### src/rtl/mem_port_pkg.sv
// mem_port_pkg: shared types and helpers for the byte-serial memory port controller.
//   state_e      - controller FSM states
//   LEN_B/H/W    - legal byte-count encodings (1, 2, 4)
//   IO_SEL_DEF   - default addr[17:16] value that marks an IO access
//   is_io()      - IO address decode
//   norm_len()   - maps any len onto 1/2/4 (illegal values become a word)
//   extend_rdata - sign/zero extension of assembled read data
package mem_port_pkg;

    typedef enum logic [2:0] {
        StIdle,
        StRd,
        StRdLast,
        StWr,
        StDone
    } state_e;

    localparam logic [2:0] LEN_B = 3'd1;
    localparam logic [2:0] LEN_H = 3'd2;
    localparam logic [2:0] LEN_W = 3'd4;

    localparam logic [1:0] IO_SEL_DEF = 2'b11;

    // Caller passes addr[17:16] and the IO selector in force.
    function automatic logic is_io(input logic [1:0] addr_hi, input logic [1:0] io_sel);
        return addr_hi == io_sel;
    endfunction

    function automatic logic [2:0] norm_len(input logic [2:0] len);
        logic [2:0] l;
        case (len)
            LEN_B:   l = LEN_B;
            LEN_H:   l = LEN_H;
            default: l = LEN_W;
        endcase
        return l;
    endfunction

    function automatic logic [31:0] extend_rdata(input logic [31:0] raw, input logic [2:0] len,
                                                 input logic sgn);
        logic [31:0] r;
        case (len)
            LEN_B:   r = {{24{sgn & raw[7]}}, raw[7:0]};
            LEN_H:   r = {{16{sgn & raw[15]}}, raw[15:0]};
            default: r = raw;
        endcase
        return r;
    endfunction

endpackage

### src/rtl/mem_port_ctrl_if.sv
// mem_port_ctrl_if: request channels plus external byte bus of mem_port_ctrl.
// Per-port signals are flattened; port p occupies slice p.
//   master - controller view (serves requests, drives the external bus)
//   slave  - environment view (requesters and RAM/IO)
interface mem_port_ctrl_if #(
    parameter int unsigned NUM_PORTS = 2,
    parameter int unsigned ADDR_W    = 32
);
    logic                        rdy;
    logic [NUM_PORTS-1:0]        req;
    logic [NUM_PORTS-1:0]        we;
    logic [NUM_PORTS*ADDR_W-1:0] addr;
    logic [NUM_PORTS*32-1:0]     wdata;
    logic [NUM_PORTS*3-1:0]      len;
    logic [NUM_PORTS-1:0]        sgn;
    logic [NUM_PORTS-1:0]        abort;
    logic [NUM_PORTS-1:0]        done;
    logic [31:0]                 rdata;
    logic                        busy;
    logic [7:0]                  mem_din;
    logic                        io_buffer_full;
    logic [7:0]                  mem_dout;
    logic [31:0]                 mem_a;
    logic                        mem_wr;

    modport master (
        input  rdy, req, we, addr, wdata, len, sgn, abort, mem_din, io_buffer_full,
        output done, rdata, busy, mem_dout, mem_a, mem_wr
    );

    modport slave (
        output rdy, req, we, addr, wdata, len, sgn, abort, mem_din, io_buffer_full,
        input  done, rdata, busy, mem_dout, mem_a, mem_wr
    );
endinterface

### src/rtl/mem_port_arb.sv
// mem_port_arb: combinational request arbiter, one-hot grant out.
//   req_i  - request vector
//   last_i - index of the previous grant (round-robin start point)
//   gnt_o  - one-hot grant, zero when no request
// MEM_PORT_RR_EN defined: round-robin starting at last_i + 1.
// Otherwise fixed priority, lowest index wins.
module mem_port_arb #(
    parameter int unsigned NUM_PORTS = 2,
    parameter int unsigned GW        = 1
) (
    input  logic [NUM_PORTS-1:0] req_i,
    input  logic [GW-1:0]        last_i,
    output logic [NUM_PORTS-1:0] gnt_o
);
`ifdef MEM_PORT_RR_EN
    always_comb begin
        int unsigned idx;
        idx   = 0;
        gnt_o = '0;
        for (int unsigned k = 1; k <= NUM_PORTS; k++) begin
            idx = (32'(last_i) + k) % NUM_PORTS;
            if (gnt_o == '0 && req_i[idx]) gnt_o[idx] = 1'b1;
        end
    end
`else
    logic unused_last;
    assign unused_last = ^last_i;

    // Walk downwards so the lowest requesting index is the final winner.
    always_comb begin
        gnt_o = '0;
        for (int i = NUM_PORTS - 1; i >= 0; i--) begin
            if (req_i[i]) begin
                gnt_o    = '0;
                gnt_o[i] = 1'b1;
            end
        end
    end
`endif
endmodule

### src/rtl/mem_port_ctrl.sv
// mem_port_ctrl: arbitrates NUM_PORTS request channels onto one 8-bit RAM/IO bus,
// serialising 1/2/4-byte reads and writes little-endian.
//   clk - clock
//   rst - synchronous active-low reset
//   bus - mem_port_ctrl_if.master: requests, done/rdata/busy, external byte bus,
//         rdy pause and io_buffer_full back-pressure
// MEM_PORT_RR_EN selects round-robin arbitration (see mem_port_arb).
module mem_port_ctrl
    import mem_port_pkg::*;
#(
    parameter int unsigned NUM_PORTS = 2,
    parameter int unsigned ADDR_W    = 32,
    parameter logic [1:0]  IO_SEL    = IO_SEL_DEF
) (
    input logic              clk,
    input logic              rst,
    mem_port_ctrl_if.master  bus
);
    localparam int unsigned GW = (NUM_PORTS > 1) ? $clog2(NUM_PORTS) : 1;

    state_e              state_q, state_d;
    logic [GW-1:0]       grant_q, grant_d;
    logic [ADDR_W-1:0]   addr_q, addr_d;
    logic [31:0]         wdata_q, wdata_d;
    logic [2:0]          len_q, len_d;
    logic                sgn_q, sgn_d;
    logic                we_q, we_d;
    logic [2:0]          cnt_q, cnt_d;
    logic [31:0]         rbuf_q;
    // cap_q: the previous cycle issued a read address, so mem_din holds its byte now.
    logic                cap_q, cap_d;
    logic [1:0]          lane_q, lane_d;

    logic [NUM_PORTS-1:0] gnt;
    logic [GW-1:0]        gnt_idx;
    logic [ADDR_W-1:0]    sel_addr, cur_addr;
    logic [31:0]          sel_wdata;
    logic [2:0]           sel_len;
    logic                 sel_sgn, sel_we;
    logic                 abort_hit, io_stall, last_byte;

    mem_port_arb #(
        .NUM_PORTS (NUM_PORTS),
        .GW        (GW)
    ) u_arb (
        .req_i  (bus.req),
        .last_i (grant_q),
        .gnt_o  (gnt)
    );

    always_comb begin
        gnt_idx   = '0;
        sel_addr  = '0;
        sel_wdata = '0;
        sel_len   = '0;
        sel_sgn   = 1'b0;
        sel_we    = 1'b0;
        for (int unsigned p = 0; p < NUM_PORTS; p++) begin
            if (gnt[p]) begin
                gnt_idx   = GW'(p);
                sel_addr  = bus.addr[p*ADDR_W +: ADDR_W];
                sel_wdata = bus.wdata[p*32 +: 32];
                sel_len   = bus.len[p*3 +: 3];
                sel_sgn   = bus.sgn[p];
                sel_we    = bus.we[p];
            end
        end
    end

    assign cur_addr  = addr_q + ADDR_W'(cnt_q);
    assign last_byte = (cnt_q == len_q - 3'd1);
    assign io_stall  = we_q && is_io(cur_addr[17:16], IO_SEL) && bus.io_buffer_full;
    // Writes never abort; a stray abort on another port is ignored.
    assign abort_hit = bus.abort[grant_q] &&
                       (state_q == StRd || state_q == StRdLast || state_q == StDone);

    always_comb begin
        state_d      = state_q;
        grant_d      = grant_q;
        addr_d       = addr_q;
        wdata_d      = wdata_q;
        len_d        = len_q;
        sgn_d        = sgn_q;
        we_d         = we_q;
        cnt_d        = cnt_q;
        cap_d        = 1'b0;
        lane_d       = cnt_q[1:0];
        bus.done     = '0;
        bus.rdata    = '0;
        bus.mem_a    = '0;
        bus.mem_dout = '0;
        bus.mem_wr   = 1'b0;
        bus.busy     = (state_q != StIdle);

        unique case (state_q)
            StIdle: begin
                if (bus.rdy && (|bus.req)) begin
                    grant_d = gnt_idx;
                    addr_d  = sel_addr;
                    wdata_d = sel_wdata;
                    len_d   = norm_len(sel_len);
                    sgn_d   = sel_sgn;
                    we_d    = sel_we;
                    cnt_d   = '0;
                    state_d = sel_we ? StWr : StRd;
                end
            end
            StRd: begin
                bus.mem_a = 32'(cur_addr);
                if (abort_hit) begin
                    state_d = StIdle;
                end else if (bus.rdy) begin
                    cap_d = 1'b1;
                    if (last_byte) state_d = StRdLast;
                    else           cnt_d   = cnt_q + 3'd1;
                end
            end
            StRdLast: begin
                if (abort_hit)    state_d = StIdle;
                else if (bus.rdy) state_d = StDone;
            end
            StWr: begin
                bus.mem_a    = 32'(cur_addr);
                bus.mem_dout = wdata_q[{cnt_q[1:0], 3'b000} +: 8];
                if (bus.rdy && !io_stall) begin
                    bus.mem_wr = 1'b1;
                    if (last_byte) state_d = StDone;
                    else           cnt_d   = cnt_q + 3'd1;
                end
            end
            StDone: begin
                if (abort_hit) begin
                    state_d = StIdle;
                end else begin
                    if (!we_q) bus.rdata = extend_rdata(rbuf_q, len_q, sgn_q);
                    // Pulse only on the cycle the FSM actually leaves, so a pause
                    // cannot stretch done.
                    if (bus.rdy) begin
                        bus.done[grant_q] = 1'b1;
                        state_d           = StIdle;
                    end
                end
            end
            default: state_d = StIdle;
        endcase
    end

    always_ff @(posedge clk) begin
        if (!rst) begin
            state_q <= StIdle;
            grant_q <= '0;
            addr_q  <= '0;
            wdata_q <= '0;
            len_q   <= '0;
            sgn_q   <= 1'b0;
            we_q    <= 1'b0;
            cnt_q   <= '0;
            rbuf_q  <= '0;
            cap_q   <= 1'b0;
            lane_q  <= '0;
        end else begin
            state_q <= state_d;
            grant_q <= grant_d;
            addr_q  <= addr_d;
            wdata_q <= wdata_d;
            len_q   <= len_d;
            sgn_q   <= sgn_d;
            we_q    <= we_d;
            cnt_q   <= cnt_d;
            cap_q   <= cap_d;
            lane_q  <= lane_d;
            // The byte lands regardless of the current rdy; only its address cycle matters.
            if (cap_q) rbuf_q[{lane_q, 3'b000} +: 8] <= bus.mem_din;
        end
    end

endmodule

### src/flat_wrapper.sv
// flat-port wrapper written by rule: the top's interface ports become plain ports
module mem_port_ctrl_flat import mem_port_pkg::*;
#(
    parameter int unsigned NUM_PORTS = 2,
    parameter int unsigned ADDR_W    = 32,
    parameter logic [1:0]  IO_SEL    = IO_SEL_DEF
)
  (clk, rst, bus_rdy, bus_req, bus_we, bus_addr, bus_wdata, bus_len, bus_sgn, bus_abort, bus_mem_din, bus_io_buffer_full, bus_done, bus_rdata, bus_busy, bus_mem_dout, bus_mem_a, bus_mem_wr);
  mem_port_ctrl_if #(.NUM_PORTS(NUM_PORTS), .ADDR_W(ADDR_W)) bus_i ();
  input logic clk;
  input logic rst;
  input wire logic [$bits(bus_i.rdy)-1:0] bus_rdy;
  input wire logic [$bits(bus_i.req)-1:0] bus_req;
  input wire logic [$bits(bus_i.we)-1:0] bus_we;
  input wire logic [$bits(bus_i.addr)-1:0] bus_addr;
  input wire logic [$bits(bus_i.wdata)-1:0] bus_wdata;
  input wire logic [$bits(bus_i.len)-1:0] bus_len;
  input wire logic [$bits(bus_i.sgn)-1:0] bus_sgn;
  input wire logic [$bits(bus_i.abort)-1:0] bus_abort;
  input wire logic [$bits(bus_i.mem_din)-1:0] bus_mem_din;
  input wire logic [$bits(bus_i.io_buffer_full)-1:0] bus_io_buffer_full;
  output wire logic [$bits(bus_i.done)-1:0] bus_done;
  output wire logic [$bits(bus_i.rdata)-1:0] bus_rdata;
  output wire logic [$bits(bus_i.busy)-1:0] bus_busy;
  output wire logic [$bits(bus_i.mem_dout)-1:0] bus_mem_dout;
  output wire logic [$bits(bus_i.mem_a)-1:0] bus_mem_a;
  output wire logic [$bits(bus_i.mem_wr)-1:0] bus_mem_wr;
  assign bus_i.rdy = bus_rdy;
  assign bus_i.req = bus_req;
  assign bus_i.we = bus_we;
  assign bus_i.addr = bus_addr;
  assign bus_i.wdata = bus_wdata;
  assign bus_i.len = bus_len;
  assign bus_i.sgn = bus_sgn;
  assign bus_i.abort = bus_abort;
  assign bus_i.mem_din = bus_mem_din;
  assign bus_i.io_buffer_full = bus_io_buffer_full;
  assign bus_done = bus_i.done;
  assign bus_rdata = bus_i.rdata;
  assign bus_busy = bus_i.busy;
  assign bus_mem_dout = bus_i.mem_dout;
  assign bus_mem_a = bus_i.mem_a;
  assign bus_mem_wr = bus_i.mem_wr;
  mem_port_ctrl #(.NUM_PORTS(NUM_PORTS), .ADDR_W(ADDR_W), .IO_SEL(IO_SEL)) u_core (.clk(clk), .rst(rst), .bus(bus_i));
endmodule
### config.mk
export PLATFORM = ihp-sg13g2
export DESIGN_NAME = mem_port_ctrl_flat
export DESIGN_NICKNAME = d
export VERILOG_FILES = /design/src/rtl/mem_port_pkg.sv /design/src/rtl/mem_port_ctrl_if.sv /design/src/rtl/mem_port_arb.sv /design/src/rtl/mem_port_ctrl.sv /design/src/flat_wrapper.sv
export SDC_FILE = /design/constraint.sdc
export NUM_CORES = 1
export LEC_CHECK = 0
export ABC_AREA = 1
export BUFFER_PORTS_ARGS = -buffer_cell sg13g2_buf_2
export CAP_MARGIN = 30
export CORE_MARGIN = 24
export CORE_UTILIZATION = 30
export DETAILED_ROUTE_END_ITERATION = 16
export PLACE_DENSITY = 0.5
export SETUP_SLACK_MARGIN = 0.05
export SLEW_MARGIN = 20
export SYNTH_ARGS = -nofsm -noshare
export SYNTH_HDL_FRONTEND = slang
export SYNTH_HIERARCHICAL = 1
export SYNTH_SLANG_ARGS = --single-unit
### constraint.sdc
create_clock -name clk -period 3.21 [get_ports clk]
set_input_delay 0.1605 -clock clk [delete_from_list [all_inputs] [get_ports clk]]
set_output_delay 0.1605 -clock clk [all_outputs]
set_load 0.02 [all_outputs]
### ihp-sg13g2_excerpts/config.mk
# Excerpt of ihp-sg13g2/config.mk
# The design's config.mk overrides what is set with ?=.
export DONT_USE_CELLS += \
sg13g2_lgcp_1 \
sg13g2_sighold \
sg13g2_slgcp_1 \
sg13g2_dfrbp_2
export IO_PLACER_V ?= Metal2
export IO_PLACER_H ?= Metal3
export MIN_ROUTING_LAYER    ?= Metal2
export MAX_ROUTING_LAYER    ?= Metal5
### ihp-sg13g2_excerpts/tech.lef
# Excerpt of ihp-sg13g2/lef/sg13g2_tech.lef
LAYER Metal1
  TYPE ROUTING ;
  DIRECTION HORIZONTAL ;
  PITCH 0.42 ;
  WIDTH 0.16 ;
END Metal1
LAYER Metal2
  TYPE ROUTING ;
  DIRECTION VERTICAL ;
  PITCH 0.48 ;
  WIDTH 0.20 ;
END Metal2
LAYER Metal3
  TYPE ROUTING ;
  DIRECTION HORIZONTAL ;
  PITCH 0.42 ;
  WIDTH 0.20 ;
END Metal3
LAYER Metal4
  TYPE ROUTING ;
  DIRECTION VERTICAL ;
  PITCH 0.48 ;
  WIDTH 0.20 ;
END Metal4
LAYER Metal5
  TYPE ROUTING ;
  DIRECTION HORIZONTAL ;
  PITCH 0.42 ;
  WIDTH 0.20 ;
END Metal5
# Excerpt of ihp-sg13g2/lef/sg13g2_stdcell.lef
SITE CoreSite
  CLASS CORE ;
  SIZE 0.48 BY 3.78 ;
END CoreSite
### ihp-sg13g2_excerpts/setRC.tcl
# Excerpt of ihp-sg13g2/setRC.tcl
# Resistance in kohm and capacitance in pF, per um of wire. Final timing uses extracted values instead.
set_layer_rc -layer Metal2 -resistance 2.53519E-03 -capacitance 1.69121E-04
set_layer_rc -layer Metal3 -resistance 1.54329E-03 -capacitance 1.82832E-04
set_layer_rc -layer Metal4 -resistance 6.31424E-04 -capacitance 1.66454E-04
set_layer_rc -layer Metal5 -resistance 6.84051E-04 -capacitance 8.57431E-05
set_wire_rc -signal -resistance 2.07259E-03 -capacitance 1.73072E-04
set_wire_rc -clock -resistance 2.48603E-03 -capacitance 1.44812E-04
### ihp-sg13g2_excerpts/cells.lib
/* Excerpt of the cell library that the flow read, with its values unchanged. It holds, for a
   selection of cell families, the type with the most total area after synthesis (run 1). Some cells
   of the worst setup path after layout (run 1) are included. Delay tables are given for some arcs
   of that path, cut to the rows and columns near its slews and loads. The other tables are samples,
   cut to their first index points. Everything else is left out. */
/* ihp-sg13g2/lib/sg13g2_stdcell_typ_1p20V_25C.lib */
library (sg13g2_stdcell_typ_1p20V_25C) {
  delay_model : table_lookup;
  capacitive_load_unit (1,pf);
  leakage_power_unit : "1pW";
  time_unit : "1ns";
  voltage_unit : "1V";
  nom_temperature : 25;
  nom_voltage : 1.2;
  operating_conditions (sg13g2_stdcell_typ_1p20V_25C) {
    process : 1;
    temperature : 25;
    voltage : 1.2;
  }
  lu_table_template (TIMING_DELAY_7x7ds1) {
    variable_1 : input_net_transition;
    variable_2 : total_output_net_capacitance;
  }
  power_lut_template (passive_POWER_7x1ds1) {
    variable_1 : input_transition_time;
  }
  cell (sg13g2_a21oi_1) {
    area : 9.072;
    cell_leakage_power : 114.477;
    pin (Y) {
      direction : "output";
      function : "!((A1*A2)+B1)";
      max_capacitance : 0.3;
    }
    pin (A1) {
      direction : "input";
      capacitance : 0.00301392;
      rise_capacitance : 0.00298592;
      fall_capacitance : 0.00304192;
    }
    pin (A2) {
      direction : "input";
      capacitance : 0.00304949;
      rise_capacitance : 0.00309582;
      fall_capacitance : 0.00300316;
    }
    pin (B1) {
      direction : "input";
      capacitance : 0.00287829;
      rise_capacitance : 0.0029488;
      fall_capacitance : 0.00280779;
    }
  }
  cell (sg13g2_buf_2) {
    area : 9.072;
    pin (X) {
      direction : "output";
      function : "A";
      max_capacitance : 0.6;
      timing () {
        related_pin : "A";
        timing_sense : positive_unate;
        timing_type : combinational;
        cell_fall (TIMING_DELAY_7x7ds1) {
          index_1 ("0.0186, 0.0966, 0.174");
          index_2 ("0.001, 0.0468, 0.078");
          values ( \
            "0.0610477, 0.122568, 0.157706", \
            "0.0973287, 0.160149, 0.195372", \
            "0.121182, 0.185907, 0.221283" \
          );
        }
      }
    }
    pin (A) {
      direction : "input";
      capacitance : 0.00261926;
      rise_capacitance : 0.002663;
      fall_capacitance : 0.00257552;
    }
  }
  cell (sg13g2_dfrbpq_1) {
    area : 48.9888;
    cell_leakage_power : 510.516;
    pin (Q) {
      direction : "output";
      function : "IQ";
      max_capacitance : 0.3;
    }
    pin (CLK) {
      direction : "input";
      capacitance : 0.00276968;
      rise_capacitance : 0.00296935;
      fall_capacitance : 0.00253673;
      internal_power () {
        rise_power (passive_POWER_7x1ds1) {
          index_1 ("0.0186, 0.0966");
          values ( \
            "0.0110468, 0.0106605" \
          );
        }
      }
    }
    pin (D) {
      direction : "input";
      capacitance : 0.00141962;
      rise_capacitance : 0.00140953;
      fall_capacitance : 0.00142972;
    }
    pin (RESET_B) {
      direction : "input";
      capacitance : 0.00508666;
      rise_capacitance : 0.00509659;
      fall_capacitance : 0.00507838;
    }
    ff (IQ,IQN) {
      clear : "RESET_B'";
      clocked_on : "CLK";
      next_state : "D";
    }
  }
  cell (sg13g2_dfrbpq_2) {
    area : 50.8032;
    pin (Q) {
      direction : "output";
      function : "IQ";
      max_capacitance : 0.6;
      timing () {
        related_pin : "CLK";
        timing_sense : non_unate;
        timing_type : rising_edge;
        cell_rise (TIMING_DELAY_7x7ds1) {
          index_1 ("0.0186, 0.0966");
          index_2 ("0.001, 0.0468");
          values ( \
            "0.167479, 0.239245", \
            "0.205028, 0.276785" \
          );
        }
      }
    }
    pin (CLK) {
      direction : "input";
      capacitance : 0.00277906;
      rise_capacitance : 0.00297907;
      fall_capacitance : 0.00254571;
    }
    pin (D) {
      direction : "input";
      capacitance : 0.00142328;
      rise_capacitance : 0.00141333;
      fall_capacitance : 0.00143324;
    }
    pin (RESET_B) {
      direction : "input";
      capacitance : 0.00513072;
      rise_capacitance : 0.00514108;
      fall_capacitance : 0.00512209;
    }
    ff (IQ,IQN) {
      clear : "RESET_B'";
      clocked_on : "CLK";
      next_state : "D";
    }
  }
  cell (sg13g2_nand2_2) {
    area : 10.8864;
    pin (Y) {
      direction : "output";
      function : "!(A*B)";
      max_capacitance : 0.6;
      timing () {
        related_pin : "A";
        timing_sense : negative_unate;
        timing_type : combinational;
        cell_fall (TIMING_DELAY_7x7ds1) {
          index_1 ("0.0966, 0.174, 0.3294");
          index_2 ("0.001, 0.0468");
          values ( \
            "0.0486642, 0.169885", \
            "0.0604594, 0.205843", \
            "0.0763355, 0.262417" \
          );
        }
      }
    }
    pin (A) {
      direction : "input";
      capacitance : 0.00559162;
      rise_capacitance : 0.00568422;
      fall_capacitance : 0.00549903;
    }
    pin (B) {
      direction : "input";
      capacitance : 0.00571313;
      rise_capacitance : 0.00595231;
      fall_capacitance : 0.00547395;
    }
  }
  cell (sg13g2_nor2_1) {
    area : 7.2576;
    cell_leakage_power : 82.9235;
    pin (Y) {
      direction : "output";
      function : "!(A+B)";
      max_capacitance : 0.3;
    }
    pin (A) {
      direction : "input";
      capacitance : 0.00304068;
      rise_capacitance : 0.00301218;
      fall_capacitance : 0.00306918;
    }
    pin (B) {
      direction : "input";
      capacitance : 0.00291906;
      rise_capacitance : 0.00299277;
      fall_capacitance : 0.00284534;
    }
  }
  cell (sg13g2_nor2_2) {
    area : 10.8864;
    pin (Y) {
      direction : "output";
      function : "!(A+B)";
      max_capacitance : 0.3;
      timing () {
        related_pin : "B";
        timing_sense : negative_unate;
        timing_type : combinational;
        cell_rise (TIMING_DELAY_7x7ds1) {
          index_1 ("0.0186, 0.0966, 0.174");
          index_2 ("0.001, 0.0234");
          values ( \
            "0.0310609, 0.0993172", \
            "0.0515849, 0.133242", \
            "0.062146, 0.161613" \
          );
        }
      }
    }
    pin (A) {
      direction : "input";
      capacitance : 0.00580332;
      rise_capacitance : 0.0057576;
      fall_capacitance : 0.00584904;
    }
    pin (B) {
      direction : "input";
      capacitance : 0.00560432;
      rise_capacitance : 0.00575112;
      fall_capacitance : 0.00545751;
    }
  }
  cell (sg13g2_o21ai_1) {
    area : 9.072;
    pin (Y) {
      direction : "output";
      function : "!((A1+A2)*B1)";
      max_capacitance : 0.3;
      timing () {
        related_pin : "A2";
        timing_sense : negative_unate;
        timing_type : combinational;
        cell_rise (TIMING_DELAY_7x7ds1) {
          index_1 ("0.0186, 0.0966");
          index_2 ("0.001, 0.0234, 0.039");
          values ( \
            "0.0584838, 0.216364, 0.323736", \
            "0.0878974, 0.251992, 0.359716" \
          );
        }
      }
    }
    pin (A1) {
      direction : "input";
      capacitance : 0.00337155;
      rise_capacitance : 0.00346418;
      fall_capacitance : 0.00327892;
    }
    pin (A2) {
      direction : "input";
      capacitance : 0.0033406;
      rise_capacitance : 0.00352754;
      fall_capacitance : 0.00315366;
    }
    pin (B1) {
      direction : "input";
      capacitance : 0.00320963;
      rise_capacitance : 0.00329962;
      fall_capacitance : 0.00311964;
    }
  }
}
# Yosys cells after proc, flatten, opt, wreduce, memory -nomap -nowiden
# Cells that the tools add are included.
dict set report totals {
  input_bits 154
  latchBits 0
  memories 0
  rom_bits 0
  ram_bits 0
  output_inout_bits 76
  elab_cells 110
  reg_bits 111
}
dict set report op_classes {
  magnitude_cmp 2
  n_eq_ne 19
  n_mul 0
  div_mod_pow 0
  n_shift 3
  reduce_logical 18
  n_bitwise 4
  n_addsub 4
  n_mux 49
}
# cell count
set ops {}
lappend ops {{$mux 32} 8}
lappend ops {{$pmux 32 s2} 1}
lappend ops {{$mux 3} 17}
lappend ops {{$add 32x3->32} 1}
lappend ops {{$bwmux 32} 1}
lappend ops {{$shift 8x7->32 const A} 1}
lappend ops {{$shiftx 32x6->8} 1}
lappend ops {{$shiftx 8x7->32} 1}
lappend ops {{$pmux 3 s5} 1}
lappend ops {{$eq 3x2->1 const B} 4}
lappend ops {{$mux 2} 6}
lappend ops {{$mux 1} 11}
lappend ops {{$eq 3x1->1 const B} 3}
lappend ops {{$ne 3x2->1 const B} 3}
lappend ops {{$pmux 3 s3} 1}
lappend ops {{$mux 8} 1}
lappend ops {{$neg 5->7} 1}
lappend ops {{$reduce_and 7->1} 1}
lappend ops {{$logic_and 1x1->1} 6}
lappend ops {{$ne 2x1->1 const B} 3}
lappend ops {{$pmux 3 s2} 1}
lappend ops {{$reduce_bool 3->1} 2}
lappend ops {{$reduce_and 5->1} 1}
lappend ops {{$ne 2x2->1 const B} 2}
lappend ops {{other kinds (17)} 21}

# Depth between registers and ports, before layout
# Gate-level depths: netlist (run 1).
dict set report logic_depth {
  depth_word 8
  mapped_depth 21
  depth_no_buf 19
}

# Modules after synthesis
# The synthesis (run 1) kept the hierarchy.
# mod area_each_um2 cells_per_inst instances
set modules_own_cells {}
lappend modules_own_cells {mem_port_ctrl 11430.9 822 1}
lappend modules_own_cells {mem_port_arb 25.4 3 1}

# Worst setup path before layout (run 1)
# No wires, ideal clock.
dict set report synth_path {
  path_kind {reg-to-output}
  startpoint {reg u_core.cnt_q[0]}
  endpoint {out bus_mem_a[27]}
  path_slack_ns 0.811
  stages_incl_launch_ff 18
  arrival_time_ns 2.239
  t_required_ns 3.049
  cell_sequence {dfrbpq_1 buf_8 nand2_2 o21ai_1 nand2_2 nand2_2 nand4_1 nor3_2 nand4_1 nor3_2 nand4_1 nor3_2 nand4_1 nor2_2 nand2_1 nor2_2 nor2_1 nor3_1}
}
dict set report synth_between {
  elab_chain_cells 2
}
# item line_no
set synth_lines {}
lappend synth_lines {{start, declared} mem_port_ctrl.sv:28} ;# logic [2:0] cnt_q, cnt_d;
lappend synth_lines {{start signal, assigned} mem_port_ctrl.sv:169} ;# cnt_q <= cnt_d;
lappend synth_lines {{$add 32x3->32} mem_port_ctrl.sv:70} ;# assign cur_addr = addr_q + ADDR_W'(cnt_q);
lappend synth_lines {{$mux 32} mem_port_ctrl.sv:95} ;# unique case (state_q)
lappend synth_lines {{end, declared} flat_wrapper.sv:26} ;# output wire logic [$bits(bus_i.mem_a)-1:0] bus_mem_a;
# No other way between the ends.

# Final worst setup path (run 1)
dict set report layout_path {
  startpoint {reg u_core.cnt_q[0]}
  endpoint {out bus_mem_a[31]}
}
# Same word-level chain as after synthesis.

# Use of the excerpt's cells after synthesis (run 1)
# cell count area_um2
set synth_cells_by_type {}
lappend synth_cells_by_type {dfrbpq_1 111 5437.8}
lappend synth_cells_by_type {a21oi_1 121 1097.7}
lappend synth_cells_by_type {nor2_1 116 841.9}
lappend synth_cells_by_type {o21ai_1 54 489.9}
lappend synth_cells_by_type {nand2_2 4 43.5}
lappend synth_cells_by_type {nor2_2 3 32.7}
lappend synth_cells_by_type {buf_2 1 9.1}
lappend synth_cells_by_type {{types not in the excerpt (20)} 415 3503.8}
lappend synth_cells_by_type {total 825 11456.3}

# Worst setup path after layout (run 1), arc by arc
# With extracted wires. A load is pins plus wire; the timer also models wire resistance, so a delay can differ from the table's value at that load.
dict set report layout_launch {
  path_kind {reg-to-output}
  launch_clock_arrival_ns 0.2952
}
# cell arc edges input_wire_delay_ns input_slew_ns fanout output_load_pF cell_delay_ns t_out_ns
set layout_arcs {}
lappend layout_arcs {dfrbpq_2 {CLK to Q} {rise to rise} 0.0000 0.0289 6 0.0328 0.2220 0.5172}
lappend layout_arcs {nand2_2 {B to Y} {rise to fall} 0.0006 0.0772 2 0.0079 0.0680 0.5858}
lappend layout_arcs {o21ai_1 {A2 to Y} {fall to rise} 0.0000 0.0431 2 0.0112 0.1402 0.7260}
lappend layout_arcs {nand2_2 {A to Y} {rise to fall} 0.0002 0.1418 2 0.0085 0.0777 0.8039}
lappend layout_arcs {nand2_2 {A to Y} {fall to rise} 0.0000 0.0563 3 0.0155 0.0539 0.8579}
lappend layout_arcs {nand4_1 {A to Y} {rise to fall} 0.0002 0.0492 1 0.0038 0.0903 0.9484}
lappend layout_arcs {buf_2 {A to X} {fall to fall} 0.0000 0.0843 3 0.0168 0.1130 1.0615}
lappend layout_arcs {nor3_2 {B to Y} {fall to rise} 0.0003 0.0391 3 0.0123 0.1220 1.1838}
lappend layout_arcs {nand4_1 {C to Y} {rise to fall} 0.0001 0.1115 2 0.0105 0.1861 1.3700}
lappend layout_arcs {nor3_2 {B to Y} {fall to rise} 0.0001 0.1491 4 0.0140 0.1609 1.5310}
lappend layout_arcs {nand4_1 {D to Y} {rise to fall} 0.0001 0.1295 2 0.0117 0.2036 1.7347}
lappend layout_arcs {nor3_2 {A to Y} {fall to rise} 0.0002 0.1611 4 0.0191 0.1911 1.9260}
lappend layout_arcs {nand4_1 {B to Y} {rise to fall} 0.0003 0.1547 1 0.0039 0.1362 2.0624}
lappend layout_arcs {buf_2 {A to X} {fall to fall} 0.0000 0.0944 3 0.0167 0.1177 2.1802}
lappend layout_arcs {nor2_2 {B to Y} {fall to rise} 0.0002 0.0393 4 0.0205 0.0989 2.2793}
lappend layout_arcs {nand2_2 {A to Y} {rise to fall} 0.0002 0.1030 2 0.0105 0.0752 2.3547}
lappend layout_arcs {nor3_2 {B to Y} {fall to rise} 0.0000 0.0611 3 0.0120 0.1278 2.4825}
lappend layout_arcs {nand3_1 {A to Y} {rise to fall} 0.0001 0.1097 1 0.0033 0.0876 2.5702}
lappend layout_arcs {nor2b_1 {B_N to Y} {fall to fall} 0.0000 0.0662 1 0.0036 0.0856 2.6558}
lappend layout_arcs {buf_2 {A to X} {fall to fall} 0.0000 0.0263 1 0.0250 0.0967 2.7525}
dict set report layout_path_end {
  arrival_time_ns 2.7530
  t_required_ns 3.0495
  path_slack_ns 0.2965
}

==> impl_metrics.env, run 1 <==
export IMPL_pwr_share_comb_pct=16.6
export IMPL_via_per_inst=5.50
export IMPL_num_antenna_cells=0
export IMPL_ant_nets=0
export IMPL_grt_pass1_vias=7082
export IMPL_fin_tns_setup_ns=0
export IMPL_worstHoldStart="bus_wdata[50]"
export IMPL_cts_sinks=111
export IMPL_synth_compound_area_share_pct=22.5
export IMPL_synth_xor_area_share_pct=0.887
export IMPL_synth_comb_area_leader="compound AO/OA/AOI/OAI gates"
export IMPL_gp_congestion=0.580
export IMPL_grt_pass1_wl_microns=50000
export IMPL_pin_count=230
export IMPL_area_growth_pct=33.3
export IMPL_drive_gt1_share_pct=21.8
export IMPL_dpl_cell_area_sq_um=14400
export IMPL_start_util_pct=30.4
export IMPL_firstDrtPassIters=4
export IMPL_final_common_cell="buf_2"
export IMPL_wl_per_cell_microns=28.3
export IMPL_period_needed_ns=2.91
export IMPL_metal2Wirelength_microns=16800
export IMPL_hold_depth=3
export IMPL_fin_ws_ns=0.297
export IMPL_vias=6649
export IMPL_p_int_mw=3.00
export IMPL_postCtsHoldBufs=0
export IMPL_antenna_found_initial=0
export IMPL_ir_worst_vdd_v=0.0160
export IMPL_nets=1364
export IMPL_drv_fanout=1
export IMPL_drtIter0Drc=339
export IMPL_dpl_hpwl_microns=28800
export IMPL_rsz0062_at_grt="false"
export IMPL_dieArea_sq_um=59300
export IMPL_swShare_pct=22.6
export IMPL_die_x_microns=243
export IMPL_yosys_area_share_simple_pct=20.1
export IMPL_synth_seq_cells=111
export IMPL_multiInputGateArea_sq_um=4980
export IMPL_regArea_sq_um=5440
export IMPL_dieHeight_microns=243
export IMPL_fmax_mhz=343
export IMPL_cts_max_level=4
export IMPL_cts_buffers=17
export IMPL_netSwitchingPower_mw=0.877
export IMPL_yosys_warnings=5
export IMPL_crit_slowest_cell="dfrbpq_2"
export IMPL_cp_arrival_ns=2.75
export IMPL_drv_slew=0
export IMPL_r2r_cells=18
export IMPL_final_cell_mix="buf_2, a21oi_1, nor2_1"
export IMPL_syn_inst=825
export IMPL_grt_usage_pct=7.60
export IMPL_rows=51
export IMPL_postLayoutCellArea_sq_um=15300
export IMPL_core_sq_um=37700
export IMPL_tightest_slew_ns=0.479
export IMPL_crit_type="flop to primary output"
export IMPL_synth_main_ff_cell="dfrbpq_1"
export IMPL_synth_avg_cell_area_sq_um=13.9
export IMPL_drc=0
export IMPL_leakage_nw=1440
export IMPL_synthDistinctLibCells=27
export IMPL_worstSetupStartpoint="u_core/cnt_q[0]"
export IMPL_pwr_share_clk_pct=29.5
export IMPL_wl_microns=34200
export IMPL_synth_area_leaders="dfrbpq_1, a21oi_1, nor2_1, nand2_1, inv_1"
export IMPL_powerDensity_nw_per_um2=254
export IMPL_hold_viol_final=0
export IMPL_r2r_start="u_core/cnt_q[0]"
export IMPL_reg2reg_slack_ns=0.79
export IMPL_pre_cts_ws_ns=0.401
export IMPL_fillers=2529
export IMPL_clock_latency_ns=0.30
export IMPL_cp_end_kind="primary output"
export IMPL_clock_skew_ns=0.00326
export IMPL_tap_cells=0
export IMPL_io_buffers=229
export IMPL_cp_max_fo=6
export IMPL_cts_tree="built"
export IMPL_yosys_area_top_type="dfrbpq_1"
export IMPL_syn_cell_area_sq_um=11500
export IMPL_seq_area_frac_synth_pct=47.5
export IMPL_required_ns=3.05
export IMPL_r2r_end="u_core/cnt_q[2]"
export IMPL_grt_max_degree=17
export IMPL_wl_metal3_microns=16800
export IMPL_cts_root_buf="buf_8"
export IMPL_grt_remaining_overflow=0
export IMPL_worstPathCellList="nand2_2 -> o21ai_1 -> nand2_2 -> nand2_2 -> nand4_1 -> buf_2 -> nor3_2 -> nand4_1 -> nor3_2 -> nand4_1 -> nor3_2 -> nand4_1 -> buf_2 -> nor2_2 -> nand2_2 -> nor3_2 -> nand3_1 -> nor2b_1 -> buf_2"
export IMPL_clk_pin_slew_ns=0.03
export IMPL_hold_path_class="primary input to flop"
export IMPL_crit_path_max_incr_delay_ns=0.22
export IMPL_status="finished, violations left"
export IMPL_share_seq_of_total_power_pct=53.9
export IMPL_synth_top_area_share_pct=47.5
export IMPL_maxSlewHeadroom_pct=80.9
export IMPL_post_route_period_util_pct=90.8
export IMPL_min_to="u_core/wdata_q[18]"
export IMPL_cts_buffer_depth=2
export IMPL_wl_metal4_microns=560
export IMPL_synth_mux_area_share_pct=0
export IMPL_setup_viol_count_final=0
export IMPL_utilization_pct=40.6
export IMPL_max_cap_violations=0
export IMPL_violations="max-fanout violations"
export IMPL_start_kind="flop"
==> power groups by stage <==
stage | clock network [mW] | logic [mW] | registers, mW
after CTS | 1.18 | 0.649 | 2.09
after detailed placement | 0 | 0.646 | 2.11
after global placement | 0 | 0.649 | 2.11
final | 1.15 | 0.646 | 2.09
after global routing | 1.22 | 0.733 | 2.10
after floorplan | 0 | 0.423 | 2.08
==> area by class of cell <==
class / instances / share of cell area [%]
Multi-Input combinational cell: 548 / 32.6
Timing Repair Buffer: 317 / 17.8
Clock buffer: 17 / 4.91
Sequential cell: 111 / 35.6
Tie cell: 111 / 5.27
Inverter: 104 / 3.72
Clock inverter: 1 / 0.0356
==> routing by layer <==
| metal | track usage [%] | share of wire, % |
|---|---|---|
| Metal2 | 17.1 | 49 |
| Metal3 | 13.6 | 49 |
| Metal4 | 0 | 1.6 |
| Metal5 | 0 | 0 |
==> Yosys cell counts (all sizes together) (10+ instances only) <==
| library cell | n |
|---|---|
| a21oi | 121 |
| nor2 | 119 |
| dfrbpq | 111 |
| inv | 104 |
| nand2 | 92 |
| buf | 61 |
| o21ai | 54 |
| a22oi | 44 |
| nor3 | 40 |
| a221oi | 35 |
| nand3 | 11 |
| nor2b | 10 |
==> critical path: cells and delay by family, from the launching register on <==
kind | cells | cell delay [ns]
AOI/OAI and AO/OA | 1 | 0.14
buffers and inverters | 3 | 0.33
DFF | 1 | 0.22
and+or+nand+nor | 15 | 1.78
==> metrics by stage <==
| step | power (mW) | hold slack, ns | std cells |
|---|---|---|---|
| detailed placement | 2.75 | 0.279 | 1180 |
| global route | 4.06 | 0.00895 | 1209 |
| floorplan | 2.50 | 0.260 | 935 |
| global placement | 2.75 | 0.277 | 1180 |
| CTS | 3.92 | 0.0135 | 1198 |
| finish | 3.88 | 0.0397 | 1209 |
==> registers in the layout, summed over array words and instances, names as in the netlist, 2 cells and up <==
signal,flops
u_core/lane_q,2
u_core/cnt_q,3
u_core/state_q,3
u_core/wdata_q,32
u_core/addr_q,32
u_core/len_q,3
u_core/rbuf_q,32
==> how the worst max path moves through the flow <==
| stage | endpoint | slack [ns] | cells after the start |
|---|---|---|---|
| after detailed placement | bus_mem_a[31] | 0.40 | 17 |
| final | bus_mem_a[31] | 0.30 | 19 |
| after global placement | bus_mem_a[31] | 0.46 | 17 |
| after global routing | bus_mem_a[31] | 0.03 | 19 |
| after floorplan | bus_mem_a[27] | 0.81 | 17 |
| after CTS | bus_mem_a[31] | 0.06 | 17 |
==> timing repair <==
action / in CTS / in global routing
hold endpoints to repair: 0 / 0
resized for setup: 0 / 2
setup buffers: 0 / 11
setup endpoints to repair: 0 / 7
==> kinds of logic after synthesis <==
kind of cell,Yosys count
compound gates,254
buf+inv,165
flops,111
other cells,1
xor+xnor,7
simple gates,287
No activity file was read; power rests on OpenSTA's default activity.
==> run 2: changes to the inputs <==
Settings changed: CORE_UTILIZATION 30 to 29, PLACE_DENSITY 0.5 to 0.49.
==> run 2 against run 1 <==
  * The run still ends with max-fanout violations unresolved
  * Hold slack about the same
  * Final cell count increased by 3.4%
  * Flip-flop and latch count unchanged
  * Total power increased by 0.96%
  * Critical path type unchanged
  * Critical endpoint is now bus_mem_a[2]
  * Largest power group unchanged
==> impl_metrics.env, run 2 (synthesis results as in run 1) <==
export IMPL_vias=6818
export IMPL_start_kind="flop"
export IMPL_crit_type="flop to primary output"
export IMPL_hold_path_class="primary input to flop"
export IMPL_start_util_pct=29.9
export IMPL_postCtsHoldBufs=0
export IMPL_dieArea_sq_um=60900
export IMPL_drtIter0Drc=338
export IMPL_io_buffers=229
export IMPL_drive_gt1_share_pct=21.6
export IMPL_rows=51
export IMPL_crit_path_end="bus_mem_a[2]"
export IMPL_cp_common_cell="buf_1"
export IMPL_reg2reg_slack_ns=0.75
export IMPL_power_total_mw=3.92
export IMPL_netSwitchingPower_mw=0.895
export IMPL_die_x_microns=247
export IMPL_drv_slew=0
export IMPL_antenna_found_initial=0
export IMPL_cts_buffer_depth=2
export IMPL_wl_microns=35700
export IMPL_final_cell_mix="buf_2, buf_1, a21oi_1"
export IMPL_cp_max_fo=6
export IMPL_p_int_mw=3.02
export IMPL_dpl_hpwl_microns=29300
export IMPL_num_antenna_cells=0
export IMPL_ir_worst_vdd_v=0.00445
export IMPL_core_sq_um=38300
export IMPL_maxSlewHeadroom_pct=81.0
export IMPL_cts_max_level=4
export IMPL_hold_depth=3
export IMPL_grt_usage_pct=7.59
export IMPL_cts_root_buf="buf_8"
export IMPL_grt_max_degree=17
export IMPL_area_growth_pct=36.2
export IMPL_cp_arrival_ns=2.98
export IMPL_gp_congestion=0.577
export IMPL_drv_fanout=1
export IMPL_crit_path_max_incr_delay_ns=0.22
export IMPL_tap_cells=0
export IMPL_dpl_cell_area_sq_um=14400
export IMPL_rsz0062_at_grt="true"
export IMPL_wl_metal3_microns=17800
export IMPL_final_common_cell="buf_2"
export IMPL_use_metal3_pct=13.7
export IMPL_pin_count=230
export IMPL_whs_ns=0.0398
export IMPL_cp_num_buf_inv=30
export IMPL_crit_slowest_cell="dfrbpq_2"
export IMPL_share_seq_of_total_power_pct=53.3
export IMPL_cts_sinks=111
export IMPL_via_per_inst=5.45
export IMPL_status="finished, violations left"
export IMPL_grt_pass1_wl_microns=51500
export IMPL_grt_remaining_overflow=0
export IMPL_powerDensity_nw_per_um2=251
export IMPL_clock_latency_ns=0.30
export IMPL_r2r_cells=20
export IMPL_required_ns=3.05
export IMPL_fillers=2556
export IMPL_fmax_mhz=318
export IMPL_worstSetupStartpoint="u_core/cnt_q[2]"
export IMPL_clk_pin_slew_ns=0.03
export IMPL_violations="max-fanout violations"
export IMPL_clock_skew_ns=0.00469
export IMPL_dieHeight_microns=247
export IMPL_drc=0
export IMPL_max_cap_violations=0
export IMPL_metal2Wirelength_microns=17300
export IMPL_pwr_share_clk_pct=29.2
export IMPL_pwr_share_comb_pct=17.4
export IMPL_tightest_slew_ns=0.476
export IMPL_wl_per_cell_microns=28.5
export IMPL_grt_pass1_vias=7096
export IMPL_nets=1405
export IMPL_period_needed_ns=3.14
export IMPL_wl_metal4_microns=552
export IMPL_r2r_end="u_core/cnt_q[2]"
export IMPL_postLayoutCellArea_sq_um=15600
export IMPL_ant_nets=0
export IMPL_firstDrtPassIters=4
export IMPL_swShare_pct=22.8
export IMPL_crit_family="buffers and inverters"
export IMPL_crit_cells=33
export IMPL_leakage_nw=1470
export IMPL_r2r_start="u_core/cnt_q[1]"
export IMPL_cts_buffers=17
export IMPL_cts_tree="built"
export IMPL_setup_viol_count_final=0
export IMPL_hold_viol_final=0
export IMPL_cp_end_kind="primary output"
export IMPL_post_route_period_util_pct=97.8
export IMPL_metal4_usage_pct=0
export IMPL_use_metal2_pct=17.0
export IMPL_worstHoldStart="bus_addr[45]"
export IMPL_reg_top3="u_core/addr_q: 32 flops, u_core/rbuf_q: 32 flops, u_core/wdata_q: 32 flops"
export IMPL_gr_max_usage_layer="Metal2"
## run 2: cell count changes in the layout (fill, tap and decap cells not counted), sizes merged
cell  before  now
buf      334  375
## run 2: cell type report
type / instances / area (sq um) / area share (%)
inverters: 104 / 568 / 3.64
clock buffers: 17 / 749 / 4.80
repair buffers: 358 / 3040 / 19.5
tie cells: 111 / 806 / 5.16
flip-flops and latches: 111 / 5450 / 34.9
multi-input cells: 548 / 4990 / 32.0
clock inverters: 1 / 5.44 / 0.0349
## run 2: worst min-delay path by stage
stage	endpoint	slack [ns]
floorplan	u_core/rbuf_q[26]	0.26
global placement	u_core/rbuf_q[8]	0.28
detailed placement	u_core/rbuf_q[23]	0.28
CTS	u_core/wdata_q[25]	0.007
global route	u_core/addr_q[10]	0.008
finish	u_core/addr_q[13]	0.04
## run 2: stage by stage
step / worst slack, ns / utilization [%] / cells / TNS [ns]
final: 0.0695 / 40.7 / 1250 / 0
after global routing: -0.131 / 40.7 / 1250 / -0.131
after CTS: 0.0517 / 39.7 / 1201 / 0
after detailed placement: 0.248 / 37.7 / 1180 / 0
after global placement: 0.328 / 37.7 / 1180 / 0
after floorplan: 0.811 / - / 935 / 0
## run 2: per-layer routing
metal | up-vias | share of wire, %
Metal1 | 3611 | -
Metal2 | 3110 | 48
Metal3 | 97 | 50
Metal4 | 0 | 1.5
Metal5 | - | 0
## run 2: worst register-to-register path, stage delays in order (launching register included)
cell      delay, ns
dfrbpq_2       0.21
nor2_1         0.05
o21ai_1        0.16
nand2_2        0.09
nand2_2        0.05
nand4_1        0.09
buf_2          0.12
nor3_2         0.13
nand4_1        0.16
nor3_2         0.17
buf_1          0.11
nand2_1        0.06
nor2_1         0.14
nand2_1        0.10
a21oi_1        0.16
nand3b_1       0.12
nand2_1        0.07
nand2_1        0.07
nand3_1        0.12
nand2b_1       0.10
a21oi_1        0.06
## run 2: power groups by stage
stage	logic (mW)	clock network (mW)	registers, mW
after CTS	0.650	1.18	2.09
after detailed placement	0.647	0	2.11
final	0.682	1.15	2.09
after floorplan	0.423	0	2.08
after global placement	0.647	0	2.11
after global routing	0.771	1.23	2.10
## run 2: timing repair
action / CTS / global route
setup buffers: 3 / 49
resized for setup: 0 / 8
setup endpoints to repair: 5 / 7
pin swaps: 3 / 14
==> run 3: changes to the inputs <==
Settings changed: CTS_CLUSTER_SIZE from default to 7, PLACE_DENSITY 0.49 to 0.51.
Clock period 3.21 ns to 2.75 ns, I/O delays scaled along.
==> run 3 against run 2 <==
  * The run ends with max-fanout violations, negative setup slack unresolved
  * Register-to-register slack got worse by 0.40 ns
  * Highest routed layer unchanged
  * Design area rose by 2.7%
  * Largest power group unchanged
  * Setup slack got worse by 0.11 ns
  * Core utilization rose by 1.1 points
==> impl_metrics.env, run 3 (synthesis results as in run 1) <==
export IMPL_power_total_mw=4.57
export IMPL_post_route_period_util_pct=101
export IMPL_fmax_mhz=359
export IMPL_crit_path_max_incr_delay_ns=0.19
export IMPL_fin_tns_setup_ns=-0.0515
export IMPL_postLayoutCellArea_sq_um=16000
export IMPL_grt_max_degree=17
export IMPL_cts_buffers=17
export IMPL_start_util_pct=29.9
export IMPL_ir_worst_vdd_v=0.00528
export IMPL_core_sq_um=38300
export IMPL_cts_root_buf="buf_8"
export IMPL_cts_max_level=4
export IMPL_cp_end_kind="primary output"
export IMPL_rows=51
export IMPL_cp_num_buf_inv=6
export IMPL_ant_nets=0
export IMPL_drv_fanout=1
export IMPL_required_ns=2.61
export IMPL_crit_type="flop to primary output"
export IMPL_drive_gt1_share_pct=23.5
export IMPL_fin_ws_ns=-0.0370
export IMPL_hold_viol_final=0
export IMPL_grt_remaining_overflow=0
export IMPL_grt_pass1_vias=7375
export IMPL_status="finished, violations left"
export IMPL_crit_slowest_cell="dfrbpq_2"
export IMPL_violations="max-fanout violations, negative setup slack"
export IMPL_drtIter0Drc=369
export IMPL_area_growth_pct=39.8
export IMPL_fillers=2512
export IMPL_via_per_inst=5.38
export IMPL_clock_latency_ns=0.30
export IMPL_tightest_slew_ns=0.420
export IMPL_dpl_hpwl_microns=29000
export IMPL_die_x_microns=247
export IMPL_grt_pass1_wl_microns=52300
export IMPL_rsz0062_at_grt="true"
export IMPL_cts_tree="built"
export IMPL_drc=0
export IMPL_period_needed_ns=2.79
export IMPL_clk_pin_slew_ns=0.03
export IMPL_powerDensity_nw_per_um2=285
export IMPL_hold_depth=3
export IMPL_num_antenna_cells=0
export IMPL_crit_family="simple AND/OR/NAND/NOR gates"
export IMPL_tap_cells=0
export IMPL_gp_congestion=0.573
export IMPL_firstDrtPassIters=4
export IMPL_dpl_cell_area_sq_um=14500
export IMPL_reg_top3="u_core/addr_q: 32 flops, u_core/rbuf_q: 32 flops, u_core/wdata_q: 32 flops"
export IMPL_cts_buffer_depth=2
export IMPL_worstPathCellList="nand2_2 -> o21ai_1 -> buf_1 -> nand2_2 -> nand2_2 -> nand4_1 -> buf_2 -> nor3_2 -> nand4_1 -> buf_1 -> nor3_2 -> nand4_1 -> nor3_2 -> nand4_1 -> buf_4 -> nor2_2 -> buf_1 -> nand2_2 -> nor2_2 -> nor2_1 -> nor3_2 -> buf_2"
export IMPL_nets=1434
export IMPL_leakage_nw=1450
export IMPL_setup_viol_count_final=3
export IMPL_antenna_found_initial=0
export IMPL_grt_usage_pct=7.69
export IMPL_dieHeight_microns=247
export IMPL_dieArea_sq_um=60900
export IMPL_pin_count=230
export IMPL_r2r_cells=20
export IMPL_utilization_pct=41.8
export IMPL_wl_microns=36000
export IMPL_final_cell_mix="buf_2, buf_1, a21oi_1"
export IMPL_crit_cells=22
export IMPL_maxSlewHeadroom_pct=83.3
export IMPL_hold_path_class="primary input to flop"
export IMPL_start_kind="flop"
export IMPL_clock_skew_ns=0.00273
export IMPL_drv_slew=0
export IMPL_cp_arrival_ns=2.65
export IMPL_max_cap_violations=0
export IMPL_pre_cts_ws_ns=-0.0133
export IMPL_vias=6884
export IMPL_wl_per_cell_microns=28.1
export IMPL_final_common_cell="buf_2"
export IMPL_io_buffers=229
export IMPL_cp_max_fo=4
export IMPL_cts_sinks=111
## run 3: worst reg2reg max path: cells and delay by family, from the launching register on
family,cells,stage delay (ns)
buffers and inverters,4,0.47
XOR/XNOR,1,0.13
AO/OA/AOI/OAI,2,0.21
AND/OR/NAND/NOR,13,1.28
flip-flops,1,0.19
## run 3: report_power, final
part | switching (mW) | internal [mW] | total, mW
clock | 0.463 | 0.872 | 1.34
sequential | 0.0657 | 2.37 | 2.44
combinational | 0.509 | 0.285 | 0.795
total | 1.04 | 3.53 | 4.57
## run 3: path summary, 6_finish.rpt
| kind | from | end | slack [ns] |
|---|---|---|---|
| setup / recovery | u_core/addr_q[0] | bus_mem_a[27] | -0.04 |
| setup reg to reg | u_core/addr_q[0] | u_core/cnt_q[0] | 0.35 |
| hold / removal | bus_wdata[52] | u_core/wdata_q[20] | 0.02 |
| hold reg to reg | u_core/rbuf_q[19] | u_core/rbuf_q[19] | 0.28 |
## run 3: through the flow
stage                     hold WS [ns]  std cells
after floorplan                  0.237        935
after CTS                     0.000915       1291
after global placement           0.277       1185
after global routing           0.00223       1279
final                           0.0232       1279
after detailed placement         0.281       1185
## run 3: routing by layer
metal   wire length [microns]  share of wire [%]  global-route usage, %  vias to the layer above
Metal1                      -                  -                      -                     3674
Metal4                    922                2.6                  0.261                        0
Metal2                  18100                 50                   17.9                     3092
Metal5                      0                  0                      0                        -
Metal3                  17000                 47                   13.1                      118
## run 3: timing repair
action	4_1_cts	5_1_grt
setup endpoints to repair	9	20
setup buffers	79	9
resized for setup	3	34
cloned	0	0
pin swaps	12	18
hold endpoints to repair	9	1
hold buffers	9	1
## run 3: final cells by class
cell class / count / area, sq um / area share, %
Sequential cell: 111 / 5450 / 34.0
Timing Repair Buffer: 387 / 3350 / 20.9
Multi-Input combinational cell: 548 / 5090 / 31.8
Inverter: 104 / 570 / 3.56
Tie cell: 111 / 806 / 5.03
Clock inverter: 1 / 5.44 / 0.0340
Clock buffer: 17 / 749 / 4.68
